### config.mk
export PLATFORM = ihp-sg13g2
export DESIGN_NAME = serial_adder
export DESIGN_NICKNAME = d
export VERILOG_FILES = /design/src/rtl/serial_adder_pkg.sv /design/src/rtl/digit_adder.sv /design/src/rtl/serial_adder.sv
export SDC_FILE = /design/constraint.sdc
export NUM_CORES = 1
export LEC_CHECK = 0
export BUFFER_PORTS_ARGS = -buffer_cell sg13g2_buf_4
export CAP_MARGIN = 10
export CORE_MARGIN = 35
export CORE_UTILIZATION = 25
export DETAILED_ROUTE_END_ITERATION = 6
export PLACE_DENSITY_LB_ADDON = 0.25
export SLEW_MARGIN = 10
export SYNTH_ARGS = -nofsm -noshare
export SYNTH_HDL_FRONTEND = slang
export SYNTH_SLANG_ARGS = --single-unit
export TNS_END_PERCENT = 50
### constraint.sdc
create_clock -name clk -period 1.5 [get_ports clk]
set_input_delay 0.15 -clock clk [delete_from_list [all_inputs] [get_ports clk]]
set_output_delay 0.15 -clock clk [all_outputs]
set_load 0.005 [all_outputs]
### src/rtl/serial_adder_pkg.sv
// Shared definitions for the digit-serial adder: FSM encoding and counter sizing.
package serial_adder_pkg;

    typedef enum logic [1:0] {
        IDLE = 2'd0,
        RUN  = 2'd1,
        DONE = 2'd2
    } state_t;

    // Digit counter width for a run of n digits; never narrower than one bit.
    function automatic int cnt_width(input int n);
        return (n > 1) ? $clog2(n) : 1;
    endfunction

endpackage

### src/rtl/digit_adder.sv
// Combinational DIGIT-bit ripple adder built from full-adder cells.
module digit_adder #(
    parameter int DIGIT = 1
) (
    input  logic [DIGIT-1:0] x,
    input  logic [DIGIT-1:0] y,
    input  logic             ci,
    output logic [DIGIT-1:0] s,
    output logic             co,
    output logic             c_msb_in
);

    logic [DIGIT:0] c;

    assign c[0] = ci;

    for (genvar i = 0; i < DIGIT; i++) begin : g_fa
        assign s[i]   = x[i] ^ y[i] ^ c[i];
        assign c[i+1] = (x[i] & y[i]) | (c[i] & (x[i] ^ y[i]));
    end

    assign co       = c[DIGIT];
    assign c_msb_in = c[DIGIT-1];

endmodule

### src/rtl/serial_adder.sv
// Digit-serial adder: a + b + cin over WIDTH/DIGIT cycles with start/busy/done handshake.
// Define SERIAL_ADDER_SUB_EN to add the sub input (a - b - cin when sub=1).
module serial_adder
    import serial_adder_pkg::*;
#(
    parameter int WIDTH = 8,
    parameter int DIGIT = 1
) (
    input  logic             clk,
    input  logic             rst,
    input  logic             start,
    input  logic [WIDTH-1:0] a,
    input  logic [WIDTH-1:0] b,
    input  logic             cin,
`ifdef SERIAL_ADDER_SUB_EN
    input  logic             sub,
`endif
    output logic             busy,
    output logic             done,
    output logic [WIDTH-1:0] sum,
    output logic             cout,
    output logic             ovf
);

    localparam int N  = WIDTH / DIGIT;
    localparam int CW = cnt_width(N);
    localparam logic [CW-1:0] LAST = CW'(N - 1);

    state_t state, next_state;

    logic [WIDTH-1:0] a_q, b_q, acc_q, acc_next;
    logic [WIDTH-1:0] b_in;
    logic             c_in;
    logic [CW-1:0]    cnt_q;
    logic             carry_q;
    logic [DIGIT-1:0] digit_sum;
    logic             digit_co, digit_c_msb;
    logic             accept, last;

`ifdef SERIAL_ADDER_SUB_EN
    // Two's-complement subtract: a + ~b + ~cin == a - b - cin.
    assign b_in = sub ? ~b : b;
    assign c_in = sub ? ~cin : cin;
`else
    assign b_in = b;
    assign c_in = cin;
`endif

    assign accept = start && (state == IDLE || state == DONE);
    assign last   = (state == RUN) && (cnt_q == LAST);

    digit_adder #(.DIGIT(DIGIT)) u_digit (
        .x        (a_q[DIGIT-1:0]),
        .y        (b_q[DIGIT-1:0]),
        .ci       (carry_q),
        .s        (digit_sum),
        .co       (digit_co),
        .c_msb_in (digit_c_msb)
    );

    if (N == 1) begin : g_single
        assign acc_next = digit_sum;
    end else begin : g_shift
        assign acc_next = {digit_sum, acc_q[WIDTH-1:DIGIT]};
    end

    // NOTE: sequential state uses non-blocking assignments so every register samples pre-edge values.
    always_ff @(posedge clk) begin
        if (rst) state <= IDLE;
        else     state <= next_state;
    end

    // NOTE: the default assignment up front keeps this block free of inferred latches.
    always_comb begin
        next_state = IDLE;
        case (state)
            IDLE:    next_state = start ? RUN : IDLE;
            RUN:     next_state = (cnt_q == LAST) ? DONE : RUN;
            DONE:    next_state = start ? RUN : IDLE;
            default: next_state = IDLE;
        endcase
    end

    always_comb begin
        busy = (state == RUN);
        done = (state == DONE);
    end

    always_ff @(posedge clk) begin
        if (rst) begin
            carry_q <= 1'b0;
            cnt_q   <= '0;
            sum     <= '0;
            cout    <= 1'b0;
            ovf     <= 1'b0;
        end else if (accept) begin
            carry_q <= c_in;
            cnt_q   <= '0;
        end else if (state == RUN) begin
            carry_q <= digit_co;
            cnt_q   <= cnt_q + 1'b1;
            if (last) begin
                sum  <= acc_next;
                cout <= digit_co;
                ovf  <= digit_c_msb ^ digit_co;
            end
        end
    end

    // NOTE: operand and partial-sum shift registers are fully loaded before use, so they carry no reset.
    always_ff @(posedge clk) begin
        if (accept) begin
            a_q <= a;
            b_q <= b_in;
        end else if (state == RUN) begin
            a_q   <= a_q >> DIGIT;
            b_q   <= b_q >> DIGIT;
            acc_q <= acc_next;
        end
    end

endmodule

==> results of run 1 <==
==> cell families (layout without fill, tap and decap cells) <==
logic type      count (synthesis)  in the layout  share of synthesized area [%]
other cells                     1             39                          0.227
xor+xnor                        5              5                           2.27
buf+inv                        14             57                           4.53
flops                          39             39                           59.6
simple gates                   54             54                           13.8
compound gates                 22             22                           6.73
mux                            22             22                           12.8
==> what timing repair did <==
action,in CTS,in global routing
gates resized for setup,0,1
endpoints found under the setup margin,0,1
hold buffers,0,0
==> layer usage <==
metal	track usage (%)	vias up	wire length, um
Metal5	0	-	0
Metal4	0	0	25
Metal3	4.64	4	2850
Metal2	4.79	444	2570
Metal1	-	682	-
==> state kept, by name, summed over array words and instances (netlist names) <==
name,count
cout,1
state,2
cnt_q,3
b_q,8
carry_q,1
ovf,1
a_q,8
sum,8
acc_q,7
==> metrics by stage <==
stage / setup WS [ps] / total power, mW / utilization (%) / instance area, um^2
6_report: 224 / 2.42 / 32.6 / 4030
5_1_grt: 79.0 / 2.53 / 32.6 / 4030
4_1_cts: 114 / 2.45 / 32.6 / 4030
3_5_place_dp: 348 / 1.99 / 31.5 / 3890
3_3_place_gp: 384 / 1.99 / 31.5 / 3890
2_1_floorplan: 688 / 1.92 / - / 3480
==> worst register-to-register path, stage by stage, from the launching register on <==
cell and delay [ps]:
dfrbpq_1 220, nand2b_2 110, inv_2 110, buf_1 160, buf_2 170, mux2_1 180
==> cell usage in the layout, fill, tap and decap left out <==
master / Yosys / final
mux2_2: 6 / 6
a221oi_1: 1 / 1
and2_1: 1 / 1
or2_2: 1 / 1
tiehi: 1 / 39
nand2_1: 28 / 28
a21oi_1: 12 / 12
buf_2: 0 / 1
nor2_2: 3 / 3
xnor2_1: 3 / 3
inv_1: 7 / 7
buf_1: 3 / 8
nand2b_1: 3 / 3
nand2b_2: 1 / 1
nor2b_1: 1 / 1
xor2_1: 2 / 2
nand3_1: 2 / 2
buf_4: 1 / 40
o21ai_1: 3 / 3
nor2b_2: 1 / 1
a22oi_1: 6 / 6
inv_2: 0 / 1
dfrbpq_1: 39 / 39
nor3_1: 6 / 6
nor2_1: 7 / 7
mux2_1: 16 / 16
==> path summary, 6_finish.rpt <==
kind | from | endpoint
worst max-delay path | state[0]$_SDFF_PP0_ | busy
worst min-delay path | rst | cnt_q[2]$_SDFFE_PP0P_
worst max register to register | state[0]$_SDFF_PP0_ | acc_q[1]$_DFFE_PP_
worst min register to register | a_q[1]$_DFFE_PP_ | a_q[1]$_DFFE_PP_
==> final cells by class <==
class	instances	area [um^2]	area share (%)
Timing Repair Buffer	40	517	12.8
Tie cell	39	283	7.03
Clock buffer	9	131	3.24
Multi-Input combinational cell	103	1140	28.3
Clock inverter	1	5.44	0.135
Inverter	7	39.9	0.991
Sequential cell	39	1910	47.4
==> power groups by stage <==
| stage | clock, mW | sequential (mW) | combinational (mW) |
|---|---|---|---|
| 6_report | 0.454 | 1.71 | 0.259 |
| 2_1_floorplan | 0 | 1.70 | 0.215 |
| 3_5_place_dp | 0 | 1.73 | 0.261 |
| 4_1_cts | 0.477 | 1.71 | 0.263 |
| 3_3_place_gp | 0 | 1.73 | 0.261 |
| 5_1_grt | 0.516 | 1.72 | 0.291 |
==> impl_metrics.csv, run 1 <==
group,metric,value,unit
synth,avgSynthCellArea,20.4,um^2
power,share_seq_of_total_power,70.5,%
synth,synth_cell_type_count,25,
worst_setup_path,crit_path_start_kind,"register",
grt,grt_pass1_wl,8.38,mm
synth,synth.most_common_cell,"dfrbpq_1",
power,vdd_ir_drop_max,2900,uV
clocking,clk_transition_reported_paths,40,ps
die,die-area,33600,um^2
worst_setup_path,critPathTopFamily,"buffers and inverters",
clocking,clk_root_buffer_cell,"buf_4",
power,pwr-share-clk,18.8,%
synth,synth_area_leaders,"dfrbpq_1, mux2_1, nand2_1",
worst_setup_path,critPathMaxStageDelay,220,ps
worst_setup_path,cp-end-kind,"primary output",
worst_setup_path,reg2reg_slack,430,ps
sta,finalSetupTns,0,ps
die,fp-row-count,29,
clocking,cts_tree,"done",
sta,hold_viol_final,0,
sta,finalCriticalPeriod,1280,ps
worst_setup_path,crit_buf_inv,4,
sta,hold_ws,62.7,ps
power,power.density,600,nW/um^2
min_path,hp-class,"input pin to register",
sta,worst_pin_slew,309,ps
sta,max-slew-margin-rel,87.7,%
synth,synth_seq_cells,39,
power,p_leak,541,nW
worst_setup_path,cpMaxStageDelayCell,"dfrbpq_1",
worst_setup_path,path_max_fanout,8,
layout,area_growth,25.7,%
layout,fill_cells,811,
die,core_area,12400,um^2
synth,ys.flop_type,"dfrbpq_1",
route,route.detailed.drc,0,
die,io_pins,32,
sta,finClkSkew,5.82,ps
run,max_cap_viol_count,0,
die,tapCellCount,0,
power,swShare,16.4,%
synth,synth_top_area_cell,"dfrbpq_1",
power,power_frac_comb,10.7,%
synth,yosysWarnings,1,
clocking,cts.sinks,39,
min_path,hold_depth,2,
sta,drv_slew,0,
grt,grt_pass1_vias,1254,
synth,synth_area,3200,um^2
sta,drv_fanout,0,
clocking,ctsHtreeMaxLevel,3,
route,routedWlPerCell,22.9,um
clocking,postCtsSetupRepairBufs,0,
outcome,status,"finished clean",
worst_setup_path,r2r_cells,5,
sta,fmax,784,MHz
route,ant_nets,0,
grt,antenna_found_initial,0,
placement,dp.cells,228,
die,die_w,183,um
synth,synth_commonest_cells,"dfrbpq_1, nand2_1, mux2_1",
clocking,cts_made_buffers,9,
synth,yosysSeqAreaShare,59.6,%
worst_setup_path,crit_chain,"nand2b_2 -> inv_2 -> buf_1 -> buf_2 -> buf_4",
clocking,clk_latency,230,ps
sta,final-setup-viol-count,0,
route,finalWirelength,5.45,mm
power,power.switching,0.396,mW
sta,rsz0062_at_grt,"no",
route,drt_iter0_drc,18,
grt,gr-usage-all-layers,2.36,%
layout,nNetsFinal,259,
route,first_pass_iters,2,
clocking,clk_path_buf_depth,2,
grt,grt_overflow,0,
worst_setup_path,cp.required,1350,ps
worst_setup_path,cp.depth,5,
placement,port-buffer-count,31,
synth,synth_top_area_share,59.6,%
power,p_int,2.02,mW
layout,num_antenna_cells,0,
layout,final_cells,238,
worst_setup_path,arrival,1130,ps
sta,finalCritPeriodShare,85.1,%
route,via_per_inst,4.75,
placement,dp_hpwl,4.38,mm
synth,synth_cells,157,
placement,place.gp.congestion,0.497,
grt,grt_max_degree,9,
die,fp.dieH,183,um
layout,post_route_cells_drive_above_1_share,22.7,%
worst_setup_path,path_class,"register to primary output",
die,initial_core_util,25.9,%
route,vias,1130,
(Power assumes the default switching activity.)
==> run 2: changes to the inputs <==
- CORE_UTILIZATION: 25 -> 59
- SLEW_MARGIN: 10 -> 20
==> run 2 against run 1 <==
- wire length grew 2.3%
- final area is essentially flat
- register-to-register slack lost 30 ps
- cell count is the same
- critical endpoint unchanged
- largest power group unchanged
==> impl_metrics.csv, run 2 (synthesis gave the netlist of run 1 again) <==
group,metric,value,unit
outcome,status,"finished clean",
sta,finClkSkew,5.50,ps
layout,fill_cells,184,
route,via_per_inst,5.12,
layout,nNetsFinal,259,
route,vias,1218,
clocking,ctsHoldBuffers,0,
run,max_cap_viol_count,0,
layout,final_cells,238,
sta,hold_ws,64.1,ps
die,core_area,5000,um^2
placement,place.gp.congestion,0.509,
sta,finalCritPeriodShare,79.8,%
grt,grt_pass1_vias,1349,
power,power.switching,0.405,mW
route,first_pass_iters,4,
sta,max-slew-margin-rel,88.2,%
route,ant_nets,0,
clocking,ctsHtreeMaxLevel,3,
sta,final-setup-viol-count,0,
route,route.detailed.drc,0,
die,tapCellCount,0,
grt,use_metal4,0,%
min_path,hp-class,"input pin to register",
min_path,hold_end,"sum[0]$_SDFFE_PP0P_",
worst_setup_path,path_max_fanout,8,
worst_setup_path,r2r_cells,5,
sta,finalCriticalPeriod,1200,ps
layout,post_route_cells_drive_above_1_share,21.8,%
layout,num_antenna_cells,0,
worst_setup_path,reg2reg_to,"a_q[5]$_DFFE_PP_",
grt,grt_max_degree,9,
clocking,cts_tree,"done",
die,initial_core_util,64.1,%
die,fp-row-count,18,
grt,grtUsagemetal2,10.0,%
sta,worst_pin_slew,297,ps
clocking,clk_latency,220,ps
route,finalWirelength,5.57,mm
placement,dp_hpwl,4.64,mm
layout,fin_util,80.5,%
sta,finalSetupTns,0,ps
sta,drv_fanout,0,
power,power.density,603,nW/um^2
layout,final_common_cell,"buf_4",
worst_setup_path,path_class,"register to primary output",
clocking,cts_made_buffers,9,
sta,hold_viol_final,0,
clocking,clk_root_buffer_cell,"buf_4",
die,die-area,20600,um^2
grt,grt_pass1_wl,8.64,mm
die,die_w,144,um
min_path,hold_depth,2,
grt,use_metal3,6.08,%
sta,fmax,836,MHz
worst_setup_path,cp.required,1350,ps
clocking,cts_resized,0,
clocking,postCtsSetupRepairBufs,0,
route,routedWlPerCell,23.4,um
worst_setup_path,reg2reg_slack,400,ps
clocking,clk_path_buf_depth,2,
sta,rsz0062_at_grt,"no",
die,fp.dieH,144,um
route,drt_iter0_drc,52,
worst_setup_path,cp-end-kind,"primary output",
grt,antenna_found_initial,0,
power,share_seq_of_total_power,70.7,%
sta,drv_slew,0,
min_path,hp-start,"rst",
worst_setup_path,arrival,1050,ps
placement,dp.cells,228,
layout,area_growth,25.6,%
power,power_frac_comb,11.1,%
power,vdd_ir_drop_max,4860,uV
clocking,clk_transition_reported_paths,40,ps
clocking,cts.sinks,39,
worst_setup_path,crit_path_start_kind,"register",
die,io_pins,32,
worst_setup_path,r2r_start,"state[0]$_SDFF_PP0_",
placement,port-buffer-count,31,
worst_setup_path,cp-startpoint,"state[0]$_SDFF_PP0_",
grt,grt_overflow,0,
power,swShare,16.7,%
power,p_int,2.02,mW
layout,top_regs,"a_q x8, b_q x8, sum x8",
grt,gr-usage-all-layers,3.92,%
power,p_leak,91.2,nW
power,pwr-share-clk,18.2,%
layout,final_cell_mix,"buf_4, dfrbpq_1, tiehi",
grt,gr-max-usage-layer,"Metal2",
[run 2: how the worst max path moves through the flow]
stage	end	slack (ps)	depth (start not counted)
finish	busy	300	4
global route	busy	210	4
CTS	busy	290	4
detailed placement	a_q[5]$_DFFE_PP_	420	5
global placement	a_q[5]$_DFFE_PP_	490	5
floorplan	a_q[5]$_DFFE_PP_	690	5
[run 2: power groups by stage]
stage	clock network [mW]	logic, mW	registers, mW
final	0.443	0.269	1.72
after global routing	0.492	0.296	1.73
after CTS	0.455	0.269	1.72
after detailed placement	0	0.267	1.73
after global placement	0	0.257	1.72
after floorplan	0	0.215	1.70
[run 2: worst max-delay path: stages, from the launching register on]
cell      delay, ps
dfrbpq_1        220
nand2b_2        110
inv_1           140
buf_1           210
buf_4           150
[run 2: metal layers]
layer / routed length (um) / share of wire, % / vias up
Metal5: 0 / 0 / -
Metal4: 35 / 0.63 / 0
Metal3: 2340 / 42 / 7
Metal2: 3190 / 57 / 529
Metal1: - / - / 682
[run 2: metrics by stage]
step           cell area, um^2  total power [mW]  worst slack (ps)
2_1_floorplan             3480              1.92               688
3_3_place_gp              3890              1.98               487
3_5_place_dp              3890              2.00               417
4_1_cts                   4020              2.44               292
5_1_grt                   4020              2.52               210
6_report                  4020              2.43               303
[run 2: layout make-up]
cell class / count / area, um^2 / area share [%]
multi-input combinational: 103 / 1140 / 28.4
clock buffer: 9 / 131 / 3.25
clock inverter: 1 / 5.44 / 0.135
tie: 39 / 283 / 7.03
inverter: 7 / 38.1 / 0.947
sequential: 39 / 1910 / 47.5
timing repair buffer: 40 / 515 / 12.8
==> run 3: changes to the inputs <==
- CORE_UTILIZATION: 59 -> 55
- clock period: 1.5 -> 1.2 ns (I/O delays scaled with it)
==> run 3 against run 2 <==
- global-route usage decreased by 0.22 points
- register-to-register slack worse by 190 ps
- total power up 26%
- worst setup slack got worse by 180 ps
- critical path depth unchanged
- non-clock buffer count is 2 higher
- hold slack worse by 28 ps
- sequential share of layout area decreased by 0.21 points
- combinational power rose by 27%
- count of clock-buffer cells in the layout is the same
- critical path type unchanged
- largest cell class unchanged
- largest power group unchanged
==> impl_metrics.csv, run 3 (synthesis gave the netlist of run 1 again) <==
group,metric,value,unit
worst_setup_path,path_max_fanout,8,
layout,final_cell_area,4040,um^2
route,finalWirelength,5.66,mm
die,fp.dieH,146,um
grt,gr-usage-all-layers,3.70,%
grt,grt_max_degree,9,
placement,dpl_cell_area,3900,um^2
sta,final-setup-viol-count,0,
power,p_leak,111,nW
layout,nNetsFinal,261,
worst_setup_path,crit_path_start_kind,"register",
route,route.detailed.drc,0,
worst_setup_path,cp-end-kind,"primary output",
run,max_cap_viol_count,0,
worst_setup_path,crit_chain,"nand2b_2 -> inv_2 -> buf_2 -> buf_4",
sta,hold_viol_final,0,
sta,max-slew-margin-rel,87.8,%
route,drt_iter0_drc,67,
grt,grt_overflow,0,
sta,rsz0062_at_grt,"no",
sta,finalSetupTns,0,ps
layout,post_route_cells_drive_above_1_share,22.5,%
placement,place.gp.congestion,0.483,
die,die-area,21400,um^2
clocking,cts_made_buffers,9,
placement,dp_hpwl,4.66,mm
sta,worst_pin_slew,305,ps
min_path,hp-class,"input pin to register",
route,first_pass_iters,4,
clocking,ctsHtreeMaxLevel,3,
grt,grt_pass1_vias,1359,
route,routedWlPerCell,23.6,um
power,vdd_ir_drop_max,5590,uV
clocking,cts.sinks,39,
sta,fmax,929,MHz
die,initial_core_util,58.8,%
worst_setup_path,cp.required,1080,ps
sta,hold_ws,36.5,ps
layout,num_antenna_cells,0,
power,power.density,754,nW/um^2
layout,area_growth,26.2,%
worst_setup_path,path_class,"register to primary output",
worst_setup_path,cpMaxStageDelayCell,"dfrbpq_1",
die,core_area,5450,um^2
clocking,clk_path_buf_depth,2,
sta,finalCritPeriodShare,89.7,%
sta,drv_fanout,0,
die,io_pins,32,
clocking,clk_latency,220,ps
sta,finalCriticalPeriod,1080,ps
placement,port-buffer-count,31,
worst_setup_path,arrival,960,ps
outcome,status,"finished clean",
sta,drv_slew,0,
grt,grt_pass1_wl,8.94,mm
die,die_w,146,um
clocking,postCtsSetupRepairBufs,0,
sta,finClkSkew,6.95,ps
layout,fill_cells,244,
clocking,clk_root_buffer_cell,"buf_4",
die,tapCellCount,0,
grt,antenna_found_initial,0,
die,fp-row-count,19,
worst_setup_path,critPathMaxStageDelay,230,ps
layout,final_cell_mix,"buf_4, dfrbpq_1, tiehi",
route,via_per_inst,5.13,
route,ant_nets,0,
layout,final_common_cell,"buf_4",
clocking,clk_transition_reported_paths,40,ps
clocking,cts_tree,"done",
layout,top_regs,"a_q x8, b_q x8, sum x8",
route,vias,1231,
[run 3: metrics by stage]
step                cells  worst slack (ps)  util, %  power, mW
floorplan             195               388        -       2.40
global placement      230               208     71.7       2.47
detailed placement    230               150     71.7       2.51
CTS                   240              33.0     74.2       3.06
global route          240              37.2     74.2       3.15
finish                240               123     74.2       3.05
[run 3: worst paths after layout]
| check | end | slack (ps) | startpoint | cells past startpoint |
|---|---|---|---|---|
| hold / removal | sum[0]$_SDFFE_PP0P_ | 40 | rst | 2 |
| hold reg to reg | sum[0]$_SDFFE_PP0P_ | 300 | acc_q[1]$_DFFE_PP_ | 2 |
| setup / recovery | busy | 120 | state[0]$_SDFF_PP0_ | 4 |
| setup reg to reg | a_q[4]$_DFFE_PP_ | 210 | state[0]$_SDFF_PP0_ | 4 |
[run 3: area by class of cell]
class | instances | area (um^2) | share of cell area (%)
Inverter | 7 | 39.9 | 0.987
Clock inverter | 1 | 5.44 | 0.135
Timing Repair Buffer | 42 | 532 | 13.2
Clock buffer | 9 | 131 | 3.23
Tie cell | 39 | 283 | 7.00
Multi-Input combinational cell | 103 | 1140 | 28.2
Sequential cell | 39 | 1910 | 47.3
[run 3: timing repair]
action,4_1_cts,5_1_grt
hold buffers,0,0
setup endpoints to repair,1,1
resized for setup,1,1
hold endpoints to repair,0,0
[run 3: power by group]
| part | total [mW] | internal (mW) | switching (mW) |
|---|---|---|---|
| Sequential | 2.15 | 2.04 | 0.105 |
| Combinational | 0.341 | 0.208 | 0.134 |
| Clock | 0.556 | 0.277 | 0.279 |
[run 3: worst max-delay path, delay by kind of cell, from the launching register on]
family | cells | cell delay [ps]
buffers and inverters | 3 | 390
AND/OR/NAND/NOR | 1 | 110
flip-flops | 1 | 230
[run 3: metal layers]
| metal | routed length [um] | vias to the layer above | global-route usage [%] |
|---|---|---|---|
| Metal4 | 119 | 0 | 0 |
| Metal3 | 2370 | 17 | 5.96 |
| Metal2 | 3170 | 533 | 9.17 |
| Metal1 | - | 681 | - |
| Metal5 | 0 | - | 0 |
